`config.mk`:
```
export PLATFORM = asap7
export DESIGN_NAME = dac_sample_feeder_flat
export DESIGN_NICKNAME = d
export VERILOG_FILES = /design/src/rtl/dac_pkg.sv /design/src/rtl/dac_sample_feeder_if.sv /design/src/rtl/sample_fifo.sv /design/src/rtl/dac_sample_feeder.sv /design/src/flat_wrapper.sv
export SDC_FILE = /design/constraint.sdc
export NUM_CORES = 1
export LEC_CHECK = 0
export BUFFER_PORTS_ARGS = -buffer_cell BUFx2_ASAP7_75t_R
export CAP_MARGIN = 30
export CORE_MARGIN = 0.75
export CORE_UTILIZATION = 40
export CORNER = BC
export CTS_BUF_LIST = BUFx2_ASAP7_75t_R
export DETAILED_ROUTE_END_ITERATION = 12
export GPL_TIMING_DRIVEN = 0
export HOLD_SLACK_MARGIN = 8.0
export SKIP_LAST_GASP = 1
export SLEW_MARGIN = 30
export SYNTH_ARGS = -nofsm -noshare
export SYNTH_HDL_FRONTEND = slang
export SYNTH_SLANG_ARGS = --single-unit
```
`constraint.sdc`:
```
# times in ps, capacitances in fF
create_clock -name clk -period 570 [get_ports clk]
set_input_delay 28.5 -clock clk [delete_from_list [all_inputs] [get_ports clk]]
set_output_delay 28.5 -clock clk [all_outputs]
set_load 2 [all_outputs]
```
`src/rtl/dac_pkg.sv`:
```
// -----------------------------------------------------------------------------
// dac_pkg
// Shared definitions for the DAC sample path: the sample word width and type,
// the idle (midscale) output code, and the playback FSM state encoding. The
// DAC serial driver imports the same package so both ends agree on widths.
// Ports: none (package).
// -----------------------------------------------------------------------------
package dac_pkg;

    localparam int SAMPLE_W = 16;

    typedef logic [SAMPLE_W-1:0] sample_t;

    // Output code presented while playback is not running.
    localparam sample_t DAC_MIDSCALE = 16'h8000;

    // Playback FSM encoding, kept as plain 2-bit constants so legacy blocks
    // that decode the state vector keep working.
    typedef logic [1:0] state_t;

    localparam state_t ST_IDLE  = 2'd0;
    localparam state_t ST_PRIME = 2'd1;
    localparam state_t ST_RUN   = 2'd2;

endpackage

```
`src/rtl/dac_sample_feeder_if.sv`:
```
// -----------------------------------------------------------------------------
// dac_sample_feeder_if
// Valid/ready sample stream from the producer into the DAC sample feeder.
//   in_data   producer -> feeder  unsigned sample word
//   in_valid  producer -> feeder  in_data is valid
//   in_ready  feeder -> producer  feeder can accept a word this cycle
// Modports: master = producer side, slave = feeder side.
// -----------------------------------------------------------------------------
interface dac_sample_feeder_if
    import dac_pkg::*;
();

    sample_t in_data;
    logic    in_valid;
    logic    in_ready;

    modport master (
        output in_data,
        output in_valid,
        input  in_ready
    );

    modport slave (
        input  in_data,
        input  in_valid,
        output in_ready
    );

endinterface

```
`src/rtl/sample_fifo.sv`:
```
// -----------------------------------------------------------------------------
// sample_fifo
// Synchronous single-clock FIFO for DAC samples with a registered read port.
// A pop loads the head word into rdata on the clock edge; rdata then holds
// until the next successful pop. Push on full and pop on empty are ignored,
// so nothing is overwritten and no bypass path exists from wdata to rdata.
//   clk    system clock
//   rst    synchronous active-high reset; empties the FIFO
//   push   write request (ignored while full)
//   wdata  word to write
//   pop    read request (ignored while empty)
//   rdata  last popped word
//   level  current occupancy, 0..DEPTH
//   full   level == DEPTH
//   empty  level == 0
// -----------------------------------------------------------------------------
module sample_fifo
    import dac_pkg::*;
#(
    parameter int DEPTH = 16
)(
    input  logic                     clk,
    input  logic                     rst,
    input  logic                     push,
    input  sample_t                  wdata,
    input  logic                     pop,
    output sample_t                  rdata,
    output logic [$clog2(DEPTH):0]   level,
    output logic                     full,
    output logic                     empty
);

    localparam int AW = $clog2(DEPTH);

    sample_t         mem [DEPTH];
    logic [AW-1:0]   wr_ptr;
    logic [AW-1:0]   rd_ptr;
    logic            do_push;
    logic            do_pop;

    assign full    = (level == (AW+1)'(DEPTH));
    assign empty   = (level == '0);
    assign do_push = push && !full;
    assign do_pop  = pop && !empty;

    // Pointers are AW bits wide, so the +1 wraps modulo DEPTH on its own.
    // NOTE: sequential state is written with non-blocking (<=) assignments so
    // every register samples pre-edge values regardless of statement order.
    always_ff @(posedge clk) begin
        if (rst) begin
            wr_ptr <= '0;
            rd_ptr <= '0;
            level  <= '0;
            rdata  <= '0;
        end else begin
            if (do_push) begin
                wr_ptr <= wr_ptr + 1'b1;
            end
            if (do_pop) begin
                rd_ptr <= rd_ptr + 1'b1;
                rdata  <= mem[rd_ptr];
            end
            case ({do_push, do_pop})
                2'b10:   level <= level + 1'b1;
                2'b01:   level <= level - 1'b1;
                default: level <= level;
            endcase
        end
    end

    // NOTE: the storage array has no reset; the pointers and level define
    // which entries are meaningful, and leaving it unreset lets it map to RAM.
    always_ff @(posedge clk) begin
        if (do_push && !rst) begin
            mem[wr_ptr] <= wdata;
        end
    end

endmodule

```
`src/rtl/dac_sample_feeder.sv`:
```
// -----------------------------------------------------------------------------
// dac_sample_feeder
// Buffers producer samples in a FIFO and releases one word every `period`
// clocks to the DAC serial driver. Playback runs IDLE -> PRIME -> RUN: PRIME
// waits until PRIME_LVL words are buffered so the stream starts with margin;
// RUN pops on a down-counting period divider.
//   clk          system clock
//   rst          synchronous active-high reset
//   enable       playback enable; low returns to IDLE (FIFO contents kept)
//   period       clocks per output sample; 0 and 1 behave as 2
//   src          producer stream (in_data / in_valid / in_ready)
//   data         sample to the DAC; MIDSCALE until the first pop of a run
//   sample_tick  one-cycle pulse in the cycle after data changes on a pop
//   underrun     sticky; set when a pop finds the FIFO empty
//   level        current FIFO occupancy
// -----------------------------------------------------------------------------
module dac_sample_feeder
    import dac_pkg::*;
#(
    parameter int      DEPTH     = 16,
    parameter int      PRIME_LVL = 8,
    parameter int      DIV_W     = 8,
    parameter sample_t MIDSCALE  = DAC_MIDSCALE
)(
    input  logic                     clk,
    input  logic                     rst,
    input  logic                     enable,
    input  logic [DIV_W-1:0]         period,
    dac_sample_feeder_if.slave       src,
    output sample_t                  data,
    output logic                     sample_tick,
    output logic                     underrun,
    output logic [$clog2(DEPTH):0]   level
);

    localparam int             AW        = $clog2(DEPTH);
    localparam logic [AW:0]    PRIME_THR = (AW+1)'(PRIME_LVL);

    state_t              state;
    state_t              state_nxt;
    logic [DIV_W-1:0]    cnt;
    logic [DIV_W-1:0]    reload;
    logic                push;
    logic                pop_req;
    logic                fifo_full;
    logic                fifo_empty;
    logic [AW:0]         level_in;
    logic                have_sample;
    logic                tick_d1;
    sample_t             fifo_rdata;

    assign push         = src.in_valid && !fifo_full;
    assign src.in_ready = !fifo_full;

    // Occupancy including this cycle's push; cannot exceed DEPTH because a
    // push only happens when the FIFO is not full.
    assign level_in = level + {{AW{1'b0}}, push};

    // A pop attempt happens in RUN when the divider reaches zero; enable low
    // suppresses it because the block is leaving RUN on this edge.
    assign pop_req = (state == ST_RUN) && enable && (cnt == '0);

    // Interval length minus one, with periods below 2 clamped to 2. Sampled
    // only on a reload, so a period change never cuts a running interval.
    assign reload = (period < DIV_W'(2)) ? DIV_W'(1) : period - 1'b1;

    sample_fifo #(
        .DEPTH (DEPTH)
    ) u_fifo (
        .clk   (clk),
        .rst   (rst),
        .push  (push),
        .wdata (src.in_data),
        .pop   (pop_req),
        .rdata (fifo_rdata),
        .level (level),
        .full  (fifo_full),
        .empty (fifo_empty)
    );

    // NOTE: every output of this combinational block gets a default before the
    // case so no path leaves it unassigned, which would infer a latch.
    always_comb begin
        state_nxt = state;
        if (!enable) begin
            state_nxt = ST_IDLE;
        end else begin
            case (state)
                ST_IDLE:  state_nxt = ST_PRIME;
                ST_PRIME: if (level_in >= PRIME_THR) state_nxt = ST_RUN;
                ST_RUN:   state_nxt = ST_RUN;
                default:  state_nxt = ST_IDLE;
            endcase
        end
    end

    always_ff @(posedge clk) begin
        if (rst) begin
            state       <= ST_IDLE;
            cnt         <= '0;
            have_sample <= 1'b0;
            tick_d1     <= 1'b0;
            sample_tick <= 1'b0;
            underrun    <= 1'b0;
        end else begin
            state <= state_nxt;

            // Counter only runs in RUN; held at zero elsewhere so the first
            // RUN cycle pops immediately.
            if ((state == ST_RUN) && enable) begin
                cnt <= (cnt == '0) ? reload : cnt - 1'b1;
            end else begin
                cnt <= '0;
            end

            // data follows the FIFO read register one cycle after the pop, so
            // the tick is delayed two cycles to land after the data change.
            tick_d1     <= pop_req;
            sample_tick <= tick_d1;

            if (pop_req && fifo_empty) begin
                underrun <= 1'b1;
            end else if ((state == ST_IDLE) && (state_nxt == ST_PRIME)) begin
                underrun <= 1'b0;
            end

            // have_sample selects the popped word over MIDSCALE; an empty pop
            // leaves it (and the read register) untouched so data holds.
            if (state_nxt == ST_IDLE) begin
                have_sample <= 1'b0;
            end else if (pop_req && !fifo_empty) begin
                have_sample <= 1'b1;
            end
        end
    end

    assign data = have_sample ? fifo_rdata : MIDSCALE;

endmodule

```
`src/flat_wrapper.sv`:
```
// flat-port wrapper written by rule: the top's interface ports become plain ports
module dac_sample_feeder_flat import dac_pkg::*;
#(
    parameter int      DEPTH     = 16,
    parameter int      PRIME_LVL = 8,
    parameter int      DIV_W     = 8,
    parameter sample_t MIDSCALE  = DAC_MIDSCALE
)
  (clk, rst, enable, period, data, sample_tick, underrun, level, src_in_data, src_in_valid, src_in_ready);
  dac_sample_feeder_if src_i ();
  input  logic clk;
  input  logic rst;
  input  logic enable;
  input  logic [DIV_W-1:0] period;
  output sample_t data;
  output logic sample_tick;
  output logic underrun;
  output logic [$clog2(DEPTH):0] level;
  input wire logic [$bits(src_i.in_data)-1:0] src_in_data;
  input wire logic [$bits(src_i.in_valid)-1:0] src_in_valid;
  output wire logic [$bits(src_i.in_ready)-1:0] src_in_ready;
  assign src_i.in_data = src_in_data;
  assign src_i.in_valid = src_in_valid;
  assign src_in_ready = src_i.in_ready;
  dac_sample_feeder #(.DEPTH(DEPTH), .PRIME_LVL(PRIME_LVL), .DIV_W(DIV_W), .MIDSCALE(MIDSCALE)) u_core (.clk(clk), .rst(rst), .enable(enable), .period(period), .src(src_i), .data(data), .sample_tick(sample_tick), .underrun(underrun), .level(level));
endmodule
```
`asap7_excerpts/config.mk`:
```
# From asap7/config.mk (excerpt)
# The design's config.mk overrides what is set with ?=.
export DONT_USE_CELLS          = *x1p*_ASAP7* *xp*_ASAP7*
export DONT_USE_CELLS          += SDF* ICG*
export IO_PLACER_H             ?= M4
export IO_PLACER_V             ?= M5
export PLACE_DENSITY ?= 0.60
export MIN_ROUTING_LAYER       ?= M2
export MIN_CLK_ROUTING_LAYER   ?= M4
export MAX_ROUTING_LAYER       ?= M7
```
`asap7_excerpts/tech.lef`:
```
# From asap7/lef/asap7_tech_1x_201209.lef (excerpt)
LAYER M2
  TYPE ROUTING ;
  DIRECTION HORIZONTAL ;
  WIDTH 0.018 ;
  PITCH 0.045 0.036 ;
END M2
LAYER M3
  TYPE ROUTING ;
  DIRECTION VERTICAL ;
  PITCH 0.036 ;
  WIDTH 0.018 ;
END M3
LAYER M4
  TYPE ROUTING ;
  DIRECTION HORIZONTAL ;
  PITCH 0.048 ;
  WIDTH 0.024 ;
END M4
LAYER M5
  TYPE ROUTING ;
  DIRECTION VERTICAL ;
  PITCH 0.048 ;
  WIDTH 0.024 ;
END M5
LAYER M6
  TYPE ROUTING ;
  DIRECTION HORIZONTAL ;
  PITCH 0.064 ;
  WIDTH 0.032 ;
END M6
LAYER M7
  TYPE ROUTING ;
  DIRECTION VERTICAL ;
  PITCH 0.064 ;
  WIDTH 0.032 ;
  TYPE ROUTING ;
  DIRECTION VERTICAL ;
END M7
# From asap7/lef/asap7sc7p5t_28_R_1x_220121a.lef (excerpt)
SITE asap7sc7p5t
  CLASS CORE ;
  SIZE 0.054 BY 0.270 ;
END asap7sc7p5t
```
`asap7_excerpts/setRC.tcl`:
```
# From asap7/setRC.tcl (excerpt)
# kohm/um and fF/um, for estimates until the routed wires are extracted.
set_layer_rc -layer M2 -resistance 4.62311E-02 -capacitance 1.84542E-01
set_layer_rc -layer M3 -resistance 3.63251E-02 -capacitance 1.53955E-01
set_layer_rc -layer M4 -resistance 2.03083E-02 -capacitance 1.89434E-01
set_layer_rc -layer M5 -resistance 1.93005E-02 -capacitance 1.71593E-01
set_layer_rc -layer M6 -resistance 1.18619E-02 -capacitance 1.76146E-01
set_layer_rc -layer M7 -resistance 1.25311E-02 -capacitance 1.47030E-01
set_wire_rc -signal -resistance 3.23151E-02 -capacitance 1.73323E-01
set_wire_rc -clock -resistance 5.13971E-02 -capacitance 1.44549E-01
```
`asap7_excerpts/cells.lib`:
```
/* Parts of the Liberty data used for synthesis and timing (excerpt, values as in the source). It
   holds, for a selection of cell families, the type with the most instances after synthesis of run
   1. Some cells of the worst setup path after layout of run 1 are included. Delay tables are given
   for some arcs of that path, cut to the rows and columns near its slews and loads. Of an arc's
   conditions, only those that set its delay on the path are kept. The other tables are samples, cut
   to their first index points. Units and nominal conditions, the same in each file, are given once.
   Other cells, attributes and tables are omitted. */
/* asap7/lib/NLDM/asap7sc7p5t_AO_RVT_FF_nldm_211120.lib.gz */
library (asap7sc7p5t_AO_RVT_FF_nldm_211120) {
  delay_model : table_lookup;
  capacitive_load_unit (1,ff);
  leakage_power_unit : "1pW";
  time_unit : "1ps";
  voltage_unit : "1V";
  input_threshold_pct_fall : 50;
  input_threshold_pct_rise : 50;
  nom_temperature : 0;
  nom_voltage : 0.77;
  output_threshold_pct_fall : 50;
  output_threshold_pct_rise : 50;
  slew_lower_threshold_pct_fall : 10;
  slew_lower_threshold_pct_rise : 10;
  slew_upper_threshold_pct_fall : 90;
  slew_upper_threshold_pct_rise : 90;
  operating_conditions (PVT_0P77V_0C) {
    process : 1;
    temperature : 0;
    voltage : 0.77;
  }
  lu_table_template (delay_template_7x7_x1) {
    variable_1 : input_net_transition;
    variable_2 : total_output_net_capacitance;
  }
  power_lut_template (power_template_7x7_x1) {
    variable_1 : input_transition_time;
    variable_2 : total_output_net_capacitance;
  }
  cell (AO21x1_ASAP7_75t_R) {
    area : 0.08748;
    leakage_power () {
      value : 82.0151;
    }
    pin (Y) {
      direction : output;
      function : "(A1 * A2) + (B)";
      internal_power () {
        related_pin : "B";
        when : "(!A1 * !A2)";
        rise_power (power_template_7x7_x1) {
          index_1 ("5, 10");
          index_2 ("0.72, 1.44, 2.88");
          values ( \
            "0.124563, 0.130423, 0.135505", \
            "0.118582, 0.123404, 0.128664" \
          );
        }
      }
    }
    pin (A1) {
      direction : input;
      capacitance : 0.620008;
    }
    pin (A2) {
      direction : input;
      capacitance : 0.634173;
    }
    pin (B) {
      direction : input;
      capacitance : 0.634463;
    }
  }
  cell (AO21x2_ASAP7_75t_R) {
    area : 0.10206;
    pin (Y) {
      direction : output;
      function : "(A1 * A2) + (B)";
      timing () {
        related_pin : "B";
        timing_sense : positive_unate;
        timing_type : combinational;
        when : "(!A1 * A2)";
        cell_fall (delay_template_7x7_x1) {
          index_1 ("5, 10");
          index_2 ("1.44, 2.88");
          values ( \
            "18.1785, 20.662", \
            "19.3055, 21.7976" \
          );
        }
      }
    }
    pin (A1) {
      direction : input;
      capacitance : 0.619635;
    }
    pin (A2) {
      direction : input;
      capacitance : 0.635558;
    }
    pin (B) {
      direction : input;
      capacitance : 0.635811;
    }
  }
}
/* asap7/lib/NLDM/asap7sc7p5t_INVBUF_RVT_FF_nldm_220122.lib.gz */
library (asap7sc7p5t_INVBUF_RVT_FF_nldm_211120) {
  lu_table_template (delay_template_7x7_x1) {
    variable_1 : input_net_transition;
    variable_2 : total_output_net_capacitance;
  }
  cell (BUFx2_ASAP7_75t_R) {
    area : 0.0729;
    pin (Y) {
      direction : output;
      function : "A";
      timing () {
        related_pin : "A";
        timing_sense : positive_unate;
        timing_type : combinational;
        cell_fall (delay_template_7x7_x1) {
          index_1 ("5, 10");
          index_2 ("2.88, 5.76");
          values ( \
            "15.6055, 19.421", \
            "17.2451, 21.0313" \
          );
        }
      }
    }
    pin (A) {
      direction : input;
      capacitance : 0.577042;
    }
  }
  cell (INVx1_ASAP7_75t_R) {
    area : 0.04374;
    pin (Y) {
      direction : output;
      function : "!A";
      timing () {
        related_pin : "A";
        timing_sense : negative_unate;
        timing_type : combinational;
        cell_fall (delay_template_7x7_x1) {
          index_1 ("10, 20, 40");
          index_2 ("0.72, 1.44");
          values ( \
            "5.91043, 7.93671", \
            "7.4414, 10.1602", \
            "9.35102, 13.0167" \
          );
        }
      }
    }
    pin (A) {
      direction : input;
      capacitance : 0.683716;
    }
  }
}
/* asap7/lib/NLDM/asap7sc7p5t_OA_RVT_FF_nldm_211120.lib.gz */
library (asap7sc7p5t_OA_RVT_FF_nldm_211120) {
  lu_table_template (delay_template_7x7_x1) {
    variable_1 : input_net_transition;
    variable_2 : total_output_net_capacitance;
  }
  cell (OA211x2_ASAP7_75t_R) {
    area : 0.11664;
    pin (Y) {
      direction : output;
      function : "(A1 * B * C) + (A2 * B * C)";
      timing () {
        related_pin : "B";
        timing_sense : positive_unate;
        timing_type : combinational;
        when : "(A1 * A2 * C)";
        cell_fall (delay_template_7x7_x1) {
          index_1 ("5, 10, 20, 40, 80");
          index_2 ("1.44, 2.88, 5.76, 11.52");
          values ( \
            "25.5709, 28.4498, 33.0229, 40.6906", \
            "27.1545, 30.0301, 34.6137, 42.2793", \
            "30.2822, 33.1619, 37.7473, 45.4664", \
            "37.2423, 40.0897, 44.6696, 52.339", \
            "48.6831, 51.7503, 56.5542, 64.3494" \
          );
        }
      }
    }
    pin (A1) {
      direction : input;
      capacitance : 0.541166;
    }
    pin (A2) {
      direction : input;
      capacitance : 0.570419;
    }
    pin (B) {
      direction : input;
      capacitance : 0.437017;
    }
    pin (C) {
      direction : input;
      capacitance : 0.447261;
    }
  }
}
/* asap7/lib/NLDM/asap7sc7p5t_SIMPLE_RVT_FF_nldm_211120.lib.gz */
library (asap7sc7p5t_SIMPLE_RVT_FF_nldm_250407) {
  lu_table_template (delay_template_7x7) {
    variable_1 : input_net_transition;
    variable_2 : total_output_net_capacitance;
  }
  cell (FAx1_ASAP7_75t_R) {
    area : 0.20412;
    pin (CON) {
      direction : output;
      function : "(!A * !B) + (!A * !CI) + (!B * !CI)";
      timing () {
        related_pin : "CI";
        timing_sense : negative_unate;
        timing_type : combinational;
        when : "(!A * B)";
        cell_rise (delay_template_7x7) {
          index_1 ("10, 20");
          index_2 ("2.88, 5.76");
          values ( \
            "26.4331, 41.4159", \
            "29.5052, 44.5427" \
          );
        }
      }
    }
    pin (SN) {
      direction : output;
      function : "(A * B * !CI) + (A * !B * CI) + (!A * B * CI) + (!A * !B * !CI)";
    }
    pin (A) {
      direction : input;
      capacitance : 2.04328;
    }
    pin (B) {
      direction : input;
      capacitance : 2.24198;
    }
    pin (CI) {
      direction : input;
      capacitance : 1.65129;
    }
  }
  cell (NAND2x1_ASAP7_75t_R) {
    area : 0.08748;
    cell_leakage_power : 73.0228;
    leakage_power () {
      value : 73.0228;
    }
    pin (Y) {
      direction : output;
      function : "(!A) + (!B)";
    }
    pin (A) {
      direction : input;
      capacitance : 1.07898;
    }
    pin (B) {
      direction : input;
      capacitance : 1.08055;
    }
  }
  cell (NOR2x1_ASAP7_75t_R) {
    area : 0.08748;
    cell_leakage_power : 45.8729;
    leakage_power () {
      value : 45.8729;
    }
    pin (Y) {
      direction : output;
      function : "(!A * !B)";
    }
    pin (A) {
      direction : input;
      capacitance : 1.08944;
    }
    pin (B) {
      direction : input;
      capacitance : 1.10419;
    }
  }
  cell (OR4x1_ASAP7_75t_R) {
    area : 0.10206;
    pin (Y) {
      direction : output;
      function : "(A) + (B) + (C) + (D)";
      timing () {
        related_pin : "D";
        timing_sense : positive_unate;
        timing_type : combinational;
        cell_fall (delay_template_7x7) {
          index_1 ("5, 10");
          index_2 ("0.72, 1.44, 2.88");
          values ( \
            "25.4774, 28.3551, 33.0621", \
            "26.2724, 29.148, 33.85" \
          );
        }
      }
    }
    pin (A) {
      direction : input;
      capacitance : 0.65693;
    }
    pin (B) {
      direction : input;
      capacitance : 0.613645;
    }
    pin (C) {
      direction : input;
      capacitance : 0.612334;
    }
    pin (D) {
      direction : input;
      capacitance : 0.630443;
    }
  }
}
/* asap7/lib/NLDM/asap7sc7p5t_SEQ_RVT_FF_nldm_220123.lib */
library (asap7sc7p5t_SEQ_RVT_FF_nldm_220123) {
  power_lut_template (passive_power_template_7x1) {
    variable_1 : input_transition_time;
  }
  cell (DFFHQNx1_ASAP7_75t_R) {
    area : 0.2916;
    leakage_power () {
      value : 150.698;
    }
    pin (QN) {
      direction : output;
      function : "IQN";
    }
    pin (CLK) {
      direction : input;
      capacitance : 0.52201;
      internal_power () {
        when : "(!D * !QN)";
        fall_power (passive_power_template_7x1) {
          index_1 ("5, 10, 20");
          values ( \
            "0.729938, 0.724046, 0.718802" \
          );
        }
      }
    }
    pin (D) {
      direction : input;
      capacitance : 0.62135;
    }
    ff (IQN,IQNN) {
      clocked_on : "CLK";
      next_state : "!D";
    }
  }
}
```
==> Word-level counts from Yosys, hierarchy flattened <==
Memory sizes are Yosys's and may differ from the RTL's. A register that Yosys moved wholly into a read port is not among the register bits.
Cells that the tools add are included.
{ "totals": {"register_bits": 27, "ramBits": 256, "out_inout_bits": 24, "wordCells": 56, "mem_count": 1} }
{ "classes": {"n_addsub": 7, "order_cmp": 2, "n_eq_ne": 6, "n_mux": 11, "bitwise": 1, "n_reduce_logical": 19} }
{ "mem_list": {"columns": ["name", "depth", "width", "rd", "rd_ports_with_merged_regs", "wr", "line_no", "text"], "rows": [
  ["u_core.u_fifo.mem", 16, 16, 1, 1, 1, "sample_fifo.sv:35", "sample_t mem [DEPTH];"]
]} }
{ "op_table": {"columns": ["op", "n"], "rows": [
  ["16-bit 2-to-1 mux", 1],
  ["8-bit 2-to-1 mux", 2],
  ["8-bit by 1-bit subtractor with 8-bit output, second input constant", 2],
  ["5-bit one-hot mux with 2 select lines", 1],
  ["4-bit by 1-bit adder with 4-bit output, second input constant", 2],
  ["1-bit logical AND", 8],
  ["8-bit logical NOT", 1],
  ["8-bit by 2-bit less-than comparator with 1-bit output, second input constant", 1],
  ["2-bit by 1-bit equality test with 1-bit output, second input constant", 3],
  ["2-bit one-hot mux with 3 select lines", 1],
  ["5-bit by 1-bit adder with 5-bit output", 1],
  ["5-bit by 1-bit adder with 5-bit output, second input constant", 1],
  ["5-bit equality test, second input constant", 1],
  ["5-bit by 4-bit greater-or-equal comparator with 1-bit output, second input constant", 1],
  ["5-bit logical NOT", 1],
  ["5-bit by 1-bit subtractor with 5-bit output, second input constant", 1],
  ["2-bit equality test, second input constant", 2],
  ["2-bit logical NOT", 2],
  ["1-bit 2-to-1 mux", 4],
  ["2-bit 2-to-1 mux", 2],
  ["2-bit nonzero test", 2],
  ["2-bit OR reduction", 2],
  ["1-bit logical NOT", 3],
  ["1-bit inverter", 1]
]} }

==> Logic depth before layout (Yosys ltp) <==
Gate-level depths: netlist of run 1.
{ "depth": {"depth_word": 12, "ltp_mapped": 12, "ltp_nobuf": 9} }

==> Cells and area by module <==
Synthesis of run 1 repeated with hierarchy kept, for this count alone.
{ "unflattened": {"cells_unflattened": 1594, "area_unflattened_um2": 202.677} }
{ "by_module_without_submodules": {"columns": ["mod", "instances", "cells_per_inst", "area_each_um2", "seq_area_each_um2"], "rows": [
  ["sample_fifo", 1, 1478, 188.665, 83.106],
  ["dac_sample_feeder", 1, 116, 14.011, 4.082]
]} }

==> Least setup slack after synthesis of run 1 <==
OpenSTA, ideal clock, no wires.
{ "synth_timing": {"kind": "reg-to-reg", "from": "register u_core.u_fifo.level[2]", "to": "register u_core.u_fifo.level[4]", "setup_time_ps": 7.0, "t_arrival_ps": 262.2, "slack_ps": 300.8, "stages_incl_launch_ff": 12, "path_cell_list": "DFFHQNx1 -> AND4x2 -> AO21x1 -> BUFx3 -> AND3x1 -> BUFx2 -> FAx1 -> AND3x1 -> INVx1 -> OR4x1 -> OA211x2 -> AO21x2"} }
{ "synth_between": {"elab_chain_cells": 6} }
{ "synth_lines": {"columns": ["element", "line_no", "text"], "rows": [
  ["start: declaration", "sample_fifo.sv:28", "output logic [$clog2(DEPTH):0] level,"],
  ["start signal: assignment", "sample_fifo.sv:64", "2'b10: level <= level + 1'b1;"],
  ["start signal: assignment", "sample_fifo.sv:65", "2'b01: level <= level - 1'b1;"],
  ["start signal: assignment", "sample_fifo.sv:66", "default: level <= level;"],
  ["5-bit equality test", "sample_fifo.sv:41", "assign full = (level == (AW+1)'(DEPTH));"],
  ["1-bit logical NOT", "sample_fifo.sv:43, dac_sample_feeder.sv:52", null],
  ["1-bit logical AND", "dac_sample_feeder.sv:52", "assign push = src.in_valid && !fifo_full;"],
  ["1-bit logical AND", "sample_fifo.sv:43", "assign do_push = push && !full;"],
  ["2-bit by 1-bit equality test with 1-bit output / 2-bit equality test (equally long branches)", "sample_fifo.sv:63", "case ({do_push, do_pop})"],
  ["5-bit one-hot mux with 2 select lines / 2-bit nonzero test (equally long branches)", null, null]
]} }
Parallel ways exist; a longest one is shown, timed or not.
A chain may end at the register's enable or synchronous reset.

==> Final worst setup path of run 1 <==
{ "layout_timing": {"from": "register u_core.cnt[0]", "to": "register u_core.u_fifo.level[4]"} }
{ "layout_between": {"elab_chain_cells": 5} }
{ "layout_lines": {"columns": ["element", "line_no", "text"], "rows": [
  ["start: declaration", "dac_sample_feeder.sv:41", "logic [DIV_W-1:0] cnt;"],
  ["start signal: assignment", "dac_sample_feeder.sv:111", "cnt <= (cnt == '0) ? reload : cnt - 1'b1;"],
  ["8-bit logical NOT (*)", "dac_sample_feeder.sv:61", "assign pop_req = (state == ST_RUN) && enable && (cnt == '0);"],
  ["1-bit logical AND (*)", "dac_sample_feeder.sv:61", null],
  ["1-bit logical AND (*)", "sample_fifo.sv:44", "assign do_pop = pop && !empty;"],
  ["2-bit by 1-bit equality test with 1-bit output / 2-bit equality test (equally long branches)", "sample_fifo.sv:63", null],
  ["5-bit one-hot mux with 2 select lines / 2-bit nonzero test (equally long branches)", null, null]
]} }
Mark *: on every way between the ends. The rest lies on a longest branch, timed or not.

==> Cells and area after synthesis of run 1, for the excerpt's cell types <==
{ "synth_cells_by_type": {"columns": ["lib_cell", "n", "total_area_um2"], "rows": [
  ["DFFHQNx1", 299, 87.188],
  ["AO21x1", 262, 22.920],
  ["NOR2x1", 217, 18.983],
  ["NAND2x1", 151, 13.209],
  ["BUFx2", 98, 7.144],
  ["INVx1", 92, 4.024],
  ["OA211x2", 89, 10.381],
  ["OR4x1", 10, 1.021],
  ["AO21x2", 2, 0.204],
  ["FAx1", 1, 0.204],
  ["other types (24)", 345, 38.287],
  ["all cells", 1566, 203.566]
]} }

==> Worst setup path after layout of run 1, arc by arc <==
With extracted wires. A load is pins plus wire; the timer also models wire resistance, so a delay can differ from the table's value at that load.
{ "layout_path_start": {"kind": "reg-to-reg", "launch_clock_arrival_ps": 77.4} }
{ "layout_path_arcs": {"columns": ["lib_cell", "arc", "edge_in_out", "wire_delay_in_ps", "input_transition_ps", "load_cap_fF", "cell_delay_ps", "out_arrival_ps"], "rows": [
  ["DFFHQNx1", "CLK to QN", "rise to fall", 0.0, 17.9, 5.38, 52.6, 130.0],
  ["AND4x1", "A to Y", "fall to fall", 0.6, 38.0, 5.06, 28.0, 158.6],
  ["OA211x2", "B to Y", "fall to fall", 0.9, 28.9, 5.87, 40.5, 200.0],
  ["AND3x1", "A to Y", "fall to fall", 0.4, 23.0, 0.66, 14.6, 215.0],
  ["BUFx2", "A to Y", "fall to fall", 0.1, 6.4, 4.24, 17.7, 232.8],
  ["FAx1", "CI to CON", "fall to rise", 0.3, 14.4, 3.40, 30.4, 263.5],
  ["AND3x1", "C to Y", "rise to rise", 0.2, 54.6, 0.83, 22.1, 285.8],
  ["INVx1", "A to Y", "rise to fall", 0.1, 10.3, 0.67, 5.8, 291.6],
  ["OR4x1", "D to Y", "fall to fall", 0.0, 6.3, 2.19, 30.9, 322.5],
  ["OA211x2", "B to Y", "fall to fall", 0.2, 18.6, 0.79, 28.5, 351.3],
  ["AO21x2", "B to Y", "fall to fall", 0.1, 9.4, 0.68, 17.9, 369.3]
]} }
{ "layout_path_end": {"t_arrival_ps": 369.3, "t_required_ps": 644.2, "slack_ps": 274.9} }

==> impl_metrics.ini, run 1 <==
[clock_network]
cts.reportedPaths.clkPinSlew_ps = 19
cts_tree = built
cts_resized = 0
cts_setup_buffers = 0
cts_buffer_depth = 3
h-tree-depth = 2
numCtsBuffers = 52
clock_latency_ps = 78
clockRootBuffer = BUFx2
clkSinkCount = 299

[global_routing]
use_m2_pct = 26.9
m3_usage_pct = 23.7
use_m4_pct = 2.97
grt_use_total_pct = 11.4
grt_pass1_vias = 13100
gr-max-usage-layer = M2
grt_max_degree = 14
grt_overflow_total = 0
grt_pass1_wl_mm = 7.99

[placement]
dp_hpwl_mm = 3.84
port_buffers = 50
gp_congestion = 0.610
placed_area_um2 = 212
dp.cells = 1782

[floorplan]
die_area_um2 = 579
start_util_pct = 40.3
die_w_um = 24.1
dieHeight_um = 24.1
ioPinCount = 52
coreArea_um2 = 505
num_rows = 83

[finish]
antennaDiodeCount = 0
area_growth_pct = 11.4
finalNetCount = 1818
fillers = 2586
drive_gt1_share_pct = 35.9
multi_input_area_um2 = 102
seq_area_um2 = 87.2
fin_cells = 1984
stdcell_area_um2 = 227

[timing]
final_hold_viol_count = 0
worstMarginPinSlew_ps = 61.1
final.min_clock_period_ps = 295
post-route-period-util_pct = 51.8
hold_slack_ps = 17.4
finalSetupTns_ps = 0
fmax_mhz = 3390
setup_viol_count_final = 0
drv_slew = 0
slew_headroom_pct = 80.9
rsz0062_at_grt = false
fin_skew_ps = 8.25

[critical_path]
path_max_fanout = 6
crit_arrival_ps = 369
critPathKind = flip-flop to flip-flop
worstSetupStartpointType = flip-flop
endpoint_kind = flip-flop
cp_data_required_time_ps = 644

[logic_synthesis]
yosysUniqueCellTypes = 34
yosys_warnings = 1
syn_nets = 1595
synth_top_area_cell = DFFHQNx1
synth_compound_area_share_pct = 25.5
synth_comb_area_leader = compound AO/OA/AOI/OAI gates
ys_top_cells_by_area = DFFHQNx1 (43%), AO21x1 (11%), NOR2x1 (9.3%)
synthAdderAreaFrac_pct = 0.100
yosysTopAreaCellShare_pct = 42.8
seq_area_frac_synth_pct = 42.8
synthCells = 1566
avgSynthCellArea_um2 = 0.130
synth_area_um2 = 204
synth_seq_cells = 299
synthSimpleGateAreaFrac_pct = 24.0
synthXorXnorAreaFrac_pct = 0.630

[power]
internal_power_mw = 1.32
power_mw = 1.82
p_seq_share_pct = 54.6
clockPowerShare_pct = 25.9
power.density_nw_per_um2 = 8040
pwr-share-comb_pct = 19.5
swShare_pct = 27.4
p_switching_mw = 0.499
max-vdd-ir-drop_mv = 4.35
leakagePower_nw = 147

[routing]
wl_mm = 5.62
drc_errors = 0
wire_per_inst_um = 2.83
drt_pre_antenna_iters = 4
drt_iter0_drc = 275
via_per_inst = 7.69
vias = 15300
ant_nets = 0

[outcome]
outcome = complete, no violations

[hold_path]
hp-class = input pin to flip-flop

[job]
maxCapViolations = 0
-- through the flow --
step	util [%]	worst slack (ps)
detailed placement	42.0	276
global route	44.9	269
global placement	42.0	278
CTS	44.8	276
finish	44.9	275
floorplan	-	301
-- critical path, cell delays in order (launching register included) --
cell and delay [ps]:
DFFHQNx1 53, AND4x1 28, OA211x2 41, AND3x1 15, BUFx2 18, FAx1 30, AND3x1 22, INVx1 6
OR4x1 31, OA211x2 29, AO21x2 18
-- flip-flops by register name, indices dropped and copies added (netlist names) --
register	cells
u_core.cnt	8
u_core.have_sample	1
u_core.sample_tick	1
u_core.state	2
u_core.tick_d1	1
u_core.u_fifo.level	5
u_core.u_fifo.mem	256
u_core.u_fifo.rd_ptr	4
u_core.u_fifo.rdata	16
u_core.u_fifo.wr_ptr	4
u_core.underrun	1
-- per-layer routing --
| layer | wire [µm] | part of all wire [%] | vias up |
|---|---|---|---|
| M5 | 104 | 1.9 | 0 |
| M6 | 0 | 0 | 0 |
| M7 | 0 | 0 | - |
| M3 | 2770 | 49 | 941 |
| M1 | - | - | 5737 |
| M2 | 2160 | 39 | 8449 |
| M4 | 581 | 10 | 132 |
-- logic make-up (layout without fill, tap and decap cells) --
logic type / after synthesis / after routing
AO/OA/AOI/OAI: 492 / 492
XOR/XNOR: 8 / 8
AND/OR/NAND/NOR: 544 / 544
adder cells (fa/ha/maj): 1 / 1
buffers and inverters: 222 / 474
flip-flops: 299 / 299
-- power by group through the flow --
stage	sequential, mW	clock, mW	combinational (mW)
final	0.995	0.472	0.355
after global routing	0.998	0.508	0.368
after CTS	0.995	0.477	0.350
after detailed placement	1.03	0	0.320
after global placement	1.03	0	0.319
after floorplan	1.02	0	0.270
-- Yosys cell counts (all sizes together) --
library cell and n:
DFFHQN 299, AO21 264, NOR2 217, NAND2 151
BUF 129, INV 93, OA211 89, AND2 79
OA21 75, OR3 43, AOI221 32, AND3 19
AO22 16, AND4 14, OR4 10, OAI21 7
AOI21 6, XNOR2 4, XOR2 4, NAND3 3
OR2 3, AND5 2, OAI22 2, OR5 2
AO211 1, FA 1, NOR3 1
-- what timing repair did --
action | CTS | global route
hold endpoints to repair | 229 | 37
endpoints found under the setup margin | 0 | 0
hold buffers | 107 | 12
-- final cells by class --
type | count | area share [%]
repair buffers | 169 | 5.43
multi-input cells | 1045 | 45.1
flip-flops and latches | 299 | 38.5
well taps | 166 | 2.13
clock inverters | 3 | 0.0836
plain buffers | 129 | 4.41
inverters | 93 | 1.81
clock buffers | 80 | 2.57
-- path summary, 6_finish.rpt --
kind                                  from                  endpoint  slack (ps)  cells past startpoint
hold reg to reg   u_core.u_fifo.mem[6][12]  u_core.u_fifo.mem[6][12]          44                      2
hold / removal             src_in_data[15]  u_core.u_fifo.mem[4][15]          17                      5
setup reg to reg             u_core.cnt[0]    u_core.u_fifo.level[4]         275                     10
setup / recovery             u_core.cnt[0]    u_core.u_fifo.level[4]         275                     10
-- placed cells by master (no fill, tap or decap), drive strengths merged, types with 10 or more instances in the layout --
| master | n |
|---|---|
| DFFHQN | 299 |
| OR4 | 10 |
| OA21 | 75 |
| OA211 | 89 |
| NAND2 | 151 |
| AOI221 | 32 |
| AND3 | 19 |
| INV | 96 |
| AO22 | 16 |
| NOR2 | 217 |
| AND4 | 14 |
| AND2 | 79 |
| BUF | 378 |
| OR3 | 43 |
| AO21 | 264 |
(Power assumes the default switching activity.)
==> run 2: changes to the inputs <==
--- a/config.mk
+++ b/config.mk
@@ -5,6 +5,7 @@
 export SDC_FILE = /design/constraint.sdc
 export NUM_CORES = 1
 export LEC_CHECK = 0
+export ABC_AREA = 1
 export BUFFER_PORTS_ARGS = -buffer_cell BUFx2_ASAP7_75t_R
 export CAP_MARGIN = 30
 export CORE_MARGIN = 0.75
==> constraint.sdc (replaced) <==
# times in ps, capacitances in fF
create_clock -name clk -period 250 [get_ports clk]
set_input_delay 12.5 -clock clk [delete_from_list [all_inputs] [get_ports clk]]
set_output_delay 12.5 -clock clk [all_outputs]
set_load 2 [all_outputs]
==> impl_metrics.ini, run 2 <==
[logic_synthesis]
synth_commonest_cells = DFFHQNx1 (299), OAI21x1 (276), AO21x1 (234)
syn_nets = 1759
synth_ff_type = DFFHQNx1
async_reset_ff_share_pct = 0
yosysUniqueCellTypes = 35
synth_area_um2 = 222
yosys_warnings = 1
synthCells = 1730
avgSynthCellArea_um2 = 0.128
synth_top_area_cell = DFFHQNx1
synth_seq_cells = 299
yosysMostFrequentCell = DFFHQNx1
seq_area_frac_synth_pct = 39.3
ys_top_cells_by_area = DFFHQNx1 (39%), OAI21x1 (15%), AO21x1 (9.2%)
yosysTopAreaCellShare_pct = 39.3

[timing]
drv_slew = 0
fin_skew_ps = 8.39
post-route-period-util_pct = 98.2
final.min_clock_period_ps = 245
finalWorstSetupSlack_ps = 4.53
fmax_mhz = 4070
setup_viol_count_final = 0
worstMarginPinSlew_ps = 82.4
final_hold_viol_count = 0
finalSetupTns_ps = 0
hold_slack_ps = 17.9
slew_headroom_pct = 74.3
rsz0062_at_grt = true

[critical_path]
r2r_start = u_core.u_fifo.level[2]
r2r_cells = 13
cp_data_required_time_ps = 320
timing.rr.end = u_core.u_fifo.level[4]
endpoint_kind = flip-flop
crit_arrival_ps = 316
critPathKind = flip-flop to flip-flop
r2r_setup_slack_ps = 5
path_max_fanout = 5
worstSetupStartpointType = flip-flop

[finish]
antennaDiodeCount = 0
area_growth_pct = 14.4
drive_gt1_share_pct = 33.3
largest_reg_flops = 256
final_util_pct = 46.5
fillers = 2814
seq_area_um2 = 87.2
final_cell_mix = BUFx2 (375), DFFHQNx1 (297), OAI21x1 (276), AO21x1 (234), INVx1 (200)
finalNetCount = 2069
final_common_cell = BUFx2
multi_input_area_um2 = 113
top_regs = u_core.u_fifo.mem (256), u_core.u_fifo.rdata (16), u_core.cnt (8)
fin_cells = 2250
top_register = u_core.u_fifo.mem

[global_routing]
grt_max_degree = 15
grt_pass1_wl_mm = 8.75
grt_use_total_pct = 11.7
grt_overflow_total = 0
grt_pass1_vias = 14700

[floorplan]
num_rows = 86
coreArea_um2 = 545
ioPinCount = 52
start_util_pct = 40.6
die_area_um2 = 627
dieHeight_um = 25.0
die_w_um = 25.0

[power]
p_seq_share_pct = 53.1
p_switching_mw = 1.15
internal_power_mw = 2.83
max-vdd-ir-drop_mv = 4.17
pwr-share-comb_pct = 18.1
swShare_pct = 28.8
leakagePower_nw = 175
power.density_nw_per_um2 = 15700
clockPowerShare_pct = 28.8

[routing]
drt_pre_antenna_iters = 4
wire_per_inst_um = 2.74
wl_mm = 6.16
vias = 16800
ant_nets = 0
via_per_inst = 7.49
drt_iter0_drc = 264
drc_errors = 0

[placement]
pre_cts_ws_ps = -17.2
dp.cells = 1953
dp_hpwl_mm = 4.25
port_buffers = 51
gp_congestion = 0.580

[hold_path]
hold_end = u_core.u_fifo.mem[2][15]
hold_path_depth = 8
holdCritStartpoint = src_in_data[15]
hp-class = input pin to flip-flop

[clock_network]
numCtsBuffers = 54
clock_latency_ps = 82
clockRootBuffer = BUFx2
cts_buffer_depth = 3
h-tree-depth = 2
cts_tree = built
cts.reportedPaths.clkPinSlew_ps = 20
clkSinkCount = 299

[job]
maxCapViolations = 0

[outcome]
outcome = complete, no violations
==> run 2: metrics by stage <==
stage / instance area (µm²) / power [mW]
finish: 253 / 3.98
global route: 253 / 4.09
CTS: 248 / 3.97
detailed placement: 231 / 2.84
global placement: 231 / 2.83
floorplan: 222 / 2.75
==> run 2: area by class of cell <==
| class | count | area share [%] |
|---|---|---|
| Multi-Input combinational cell | 1091 | 44.4 |
| Buffer | 134 | 5.23 |
| Clock buffer | 84 | 2.42 |
| Sequential cell | 299 | 34.4 |
| Tap cell | 172 | 1.98 |
| Timing Repair Buffer | 255 | 7.70 |
| Clock inverter | 10 | 0.236 |
| Inverter | 205 | 3.59 |
==> run 2: worst max-delay path, stage by stage, from the launching register on <==
cell	delay, ps
DFFHQNx1	39
BUFx6f	16
NAND3x2	17
NOR2x2	16
INVx1	12
AND3x2	25
AND2x4	16
FAx1	16
INVx1	16
AO21x1	16
OAI21x1	13
OAI21x1	13
NAND2x1	8
NOR2x1	8
==> run 2: how the worst max path moves through the flow <==
stage / endpoint / depth (start not counted) / start
finish: u_core.u_fifo.level[4] / 13 / u_core.u_fifo.level[2]
global route: u_core.u_fifo.level[4] / 13 / u_core.u_fifo.level[2]
CTS: u_core.u_fifo.level[4] / 12 / u_core.cnt[3]
detailed placement: u_core.u_fifo.level[4] / 11 / u_core.u_fifo.level[0]
global placement: u_core.u_fifo.level[4] / 11 / u_core.u_fifo.level[0]
floorplan: u_core.u_fifo.level[4] / 11 / u_core.u_fifo.level[3]
==> run 2: layer usage <==
layer  GRT usage, %  vias to the layer above  wire [µm]
M1                -                     6334          -
M4             3.88                      131        641
M3             24.0                      947       2980
M2             27.3                     9428       2420
M7                0                        -          0
M5             1.67                        4        115
M6                0                        0          4
==> run 2: kinds of logic after synthesis <==
| logic type | after synthesis | share of synthesized area (%) |
|---|---|---|
| xor+xnor | 3 | 0.217 |
| flops | 299 | 39.3 |
| simple gates | 354 | 15.4 |
| compound gates | 733 | 35.0 |
| fa+ha+maj | 1 | 0.0921 |
| buf+inv | 340 | 9.99 |
==> run 2: power by group through the flow <==
stage / sequential [mW] / clock (mW) / combinational (mW)
2_1_floorplan: 2.18 / 0 / 0.568
3_3_place_gp: 2.18 / 0 / 0.647
3_5_place_dp: 2.18 / 0 / 0.651
4_1_cts: 2.11 / 1.15 / 0.706
5_1_grt: 2.12 / 1.22 / 0.753
6_report: 2.11 / 1.15 / 0.720
==> run 2: timing repair <==
item / 4_1_cts / 5_1_grt
hold buffers: 142 / 3
setup buffers: 5 / 48
gates resized for setup: 2 / 22
gates cloned: 0 / 6
endpoints found under the hold margin: 178 / 6
pin swaps: 3 / 20
setup endpoints to repair: 96 / 162
==> run 3: changes to the inputs <==
--- a/config.mk
+++ b/config.mk
@@ -5,7 +5,6 @@
 export SDC_FILE = /design/constraint.sdc
 export NUM_CORES = 1
 export LEC_CHECK = 0
-export ABC_AREA = 1
 export BUFFER_PORTS_ARGS = -buffer_cell BUFx2_ASAP7_75t_R
 export CAP_MARGIN = 30
 export CORE_MARGIN = 0.75
==> impl_metrics.ini, run 3 (synthesis gave the netlist of run 1 again) <==
[placement]
placed_area_um2 = 212
dp_hpwl_mm = 3.84
gp_congestion = 0.616
pre_cts_ws_ps = -29.4
port_buffers = 50

[routing]
drt_iter0_drc = 264
ant_nets = 0
wl_mm = 5.59
vias = 15300
drt_pre_antenna_iters = 4
via_per_inst = 7.50
wire_per_inst_um = 2.74
drc_errors = 0

[global_routing]
use_m2_pct = 27.1
grt_use_total_pct = 11.5
use_m4_pct = 2.88
grt_max_degree = 15
grt_pass1_vias = 13600
m3_usage_pct = 23.9
grt_overflow_total = 0
grt_pass1_wl_mm = 8.07
gr-max-usage-layer = M2

[clock_network]
cts_buffer_depth = 3
h-tree-depth = 2
clockRootBuffer = BUFx2
clkSinkCount = 299
cts.reportedPaths.clkPinSlew_ps = 18
cts_tree = built
numCtsBuffers = 54
clock_latency_ps = 81

[critical_path]
cp.buffers_inverters = 4
crit_slowest_cell = DFFHQNx1
r2r_setup_slack_ps = 0.07
r2r_start = u_core.u_fifo.level[0]
cp_top_family = compound AO/OA/AOI/OAI gates
max_stage_delay_ps = 40
crit_path_start = u_core.u_fifo.level[0]
endpoint_kind = flip-flop
crit_arrival_ps = 329
crit_chain = BUFx6f -> BUFx3 -> NAND3x1 -> OA211x2 -> AND3x1 -> BUFx3 -> FAx1 -> AND3x1 -> INVx1 -> OR4x1 -> OA211x2 -> AO21x2
cp_data_required_time_ps = 329
path_max_fanout = 4
critPathKind = flip-flop to flip-flop
worstSetupStartpointType = flip-flop

[finish]
stdcell_area_um2 = 231
largest_reg_flops = 256
fillers = 2616
seq_area_um2 = 87.2
final_cell_mix = BUFx2 (374), DFFHQNx1 (296), AO21x1 (262), NOR2x1 (217), NAND2x1 (151)
final_common_cell = BUFx2
antennaDiodeCount = 0
area_growth_pct = 13.6
top_regs = u_core.u_fifo.mem (256), u_core.u_fifo.rdata (16), u_core.cnt (8)
finalNetCount = 1866
final_util_pct = 45.8
top_register = u_core.u_fifo.mem
multi_input_area_um2 = 102
drive_gt1_share_pct = 38.0

[hold_path]
hp-class = input pin to flip-flop
holdCritStartpoint = period[5]

[floorplan]
die_area_um2 = 579
coreArea_um2 = 505
die_w_um = 24.1
start_util_pct = 40.3
dieHeight_um = 24.1
num_rows = 83
ioPinCount = 52

[power]
leakagePower_nw = 152
power_mw = 4.21
max-vdd-ir-drop_mv = 9.88
power.density_nw_per_um2 = 18200

[timing]
slew_headroom_pct = 80.9
finalWorstSetupSlack_ps = 0.0671
rsz0062_at_grt = true
hold_slack_ps = 13.5
worstMarginPinSlew_ps = 61.0
fin_skew_ps = 7.69
fmax_mhz = 4000
final_hold_viol_count = 0
drv_slew = 0
setup_viol_count_final = 0
final.min_clock_period_ps = 250
post-route-period-util_pct = 100

[job]
maxCapViolations = 0

[outcome]
outcome = complete, no violations
## run 3: changes by cell type in the layout (fill, tap and decap cells not counted), moves of 37 or more
cell | before | now
OR3x1 | 2 | 43
INVx1 | 200 | 92
AOI21x1 | 56 | 6
OA21x2 | 125 | 75
AND2x2 | 9 | 79
NAND2x2 | 37 | 0
OAI21x1 | 276 | 7
NOR2x1 | 78 | 217
OA211x2 | 19 | 89
NAND2x1 | 195 | 151
## run 3: repair_timing
action	4_1_cts	5_1_grt
gates cloned	0	0
pin swaps	5	5
endpoints found under the setup margin	2	12
setup buffers	18	3
hold buffers	144	1
resized for setup	3	1
endpoints found under the hold margin	282	1
## run 3: power by group
| group | internal (mW) | switching [mW] | total, mW | leakage (nW) |
|---|---|---|---|---|
| clock | 0.439 | 0.692 | 1.13 | 3.94 |
| sequential | 2.12 | 0.148 | 2.27 | 41.3 |
| combinational | 0.484 | 0.330 | 0.814 | 107 |
## run 3: per-layer routing
metal	wire, µm	vias up
M4	580	115
M6	0	0
M3	2750	892
M5	91	0
M7	0	-
M2	2170	8459
M1	-	5841
## run 3: area by class of cell
class,count,share of cell area (%)
repair buffers,216,6.97
multi-input cells,1045,44.2
clock inverters,11,0.284
flip-flops and latches,299,37.7
clock buffers,82,2.59
inverters,93,1.78
well taps,166,2.09
plain buffers,128,4.31
## run 3: per-stage QoR
stage,TNS [ps],instances
finish,0,2040
global route,-5.36,2040
CTS,0,2037
detailed placement,-33.4,1782
global placement,-31.7,1782
floorplan,-12.7,1566
## run 3: worst paths after layout
check	end	cells after the start
setup / recovery	u_core.u_fifo.level[4]	12
hold / removal	u_core.cnt[6]	6
setup reg to reg	u_core.u_fifo.level[4]	12
hold reg to reg	u_core.u_fifo.mem[6][2]	2
## run 3: worst reg2reg max path, delay by kind of cell (launching register included)
kind	cells	stage delay [ps]
buffers and inverters	4	48
adders and majority gates	1	20
DFF	1	40
and+or+nand+nor	4	71
AOI/OAI and AO/OA	3	71
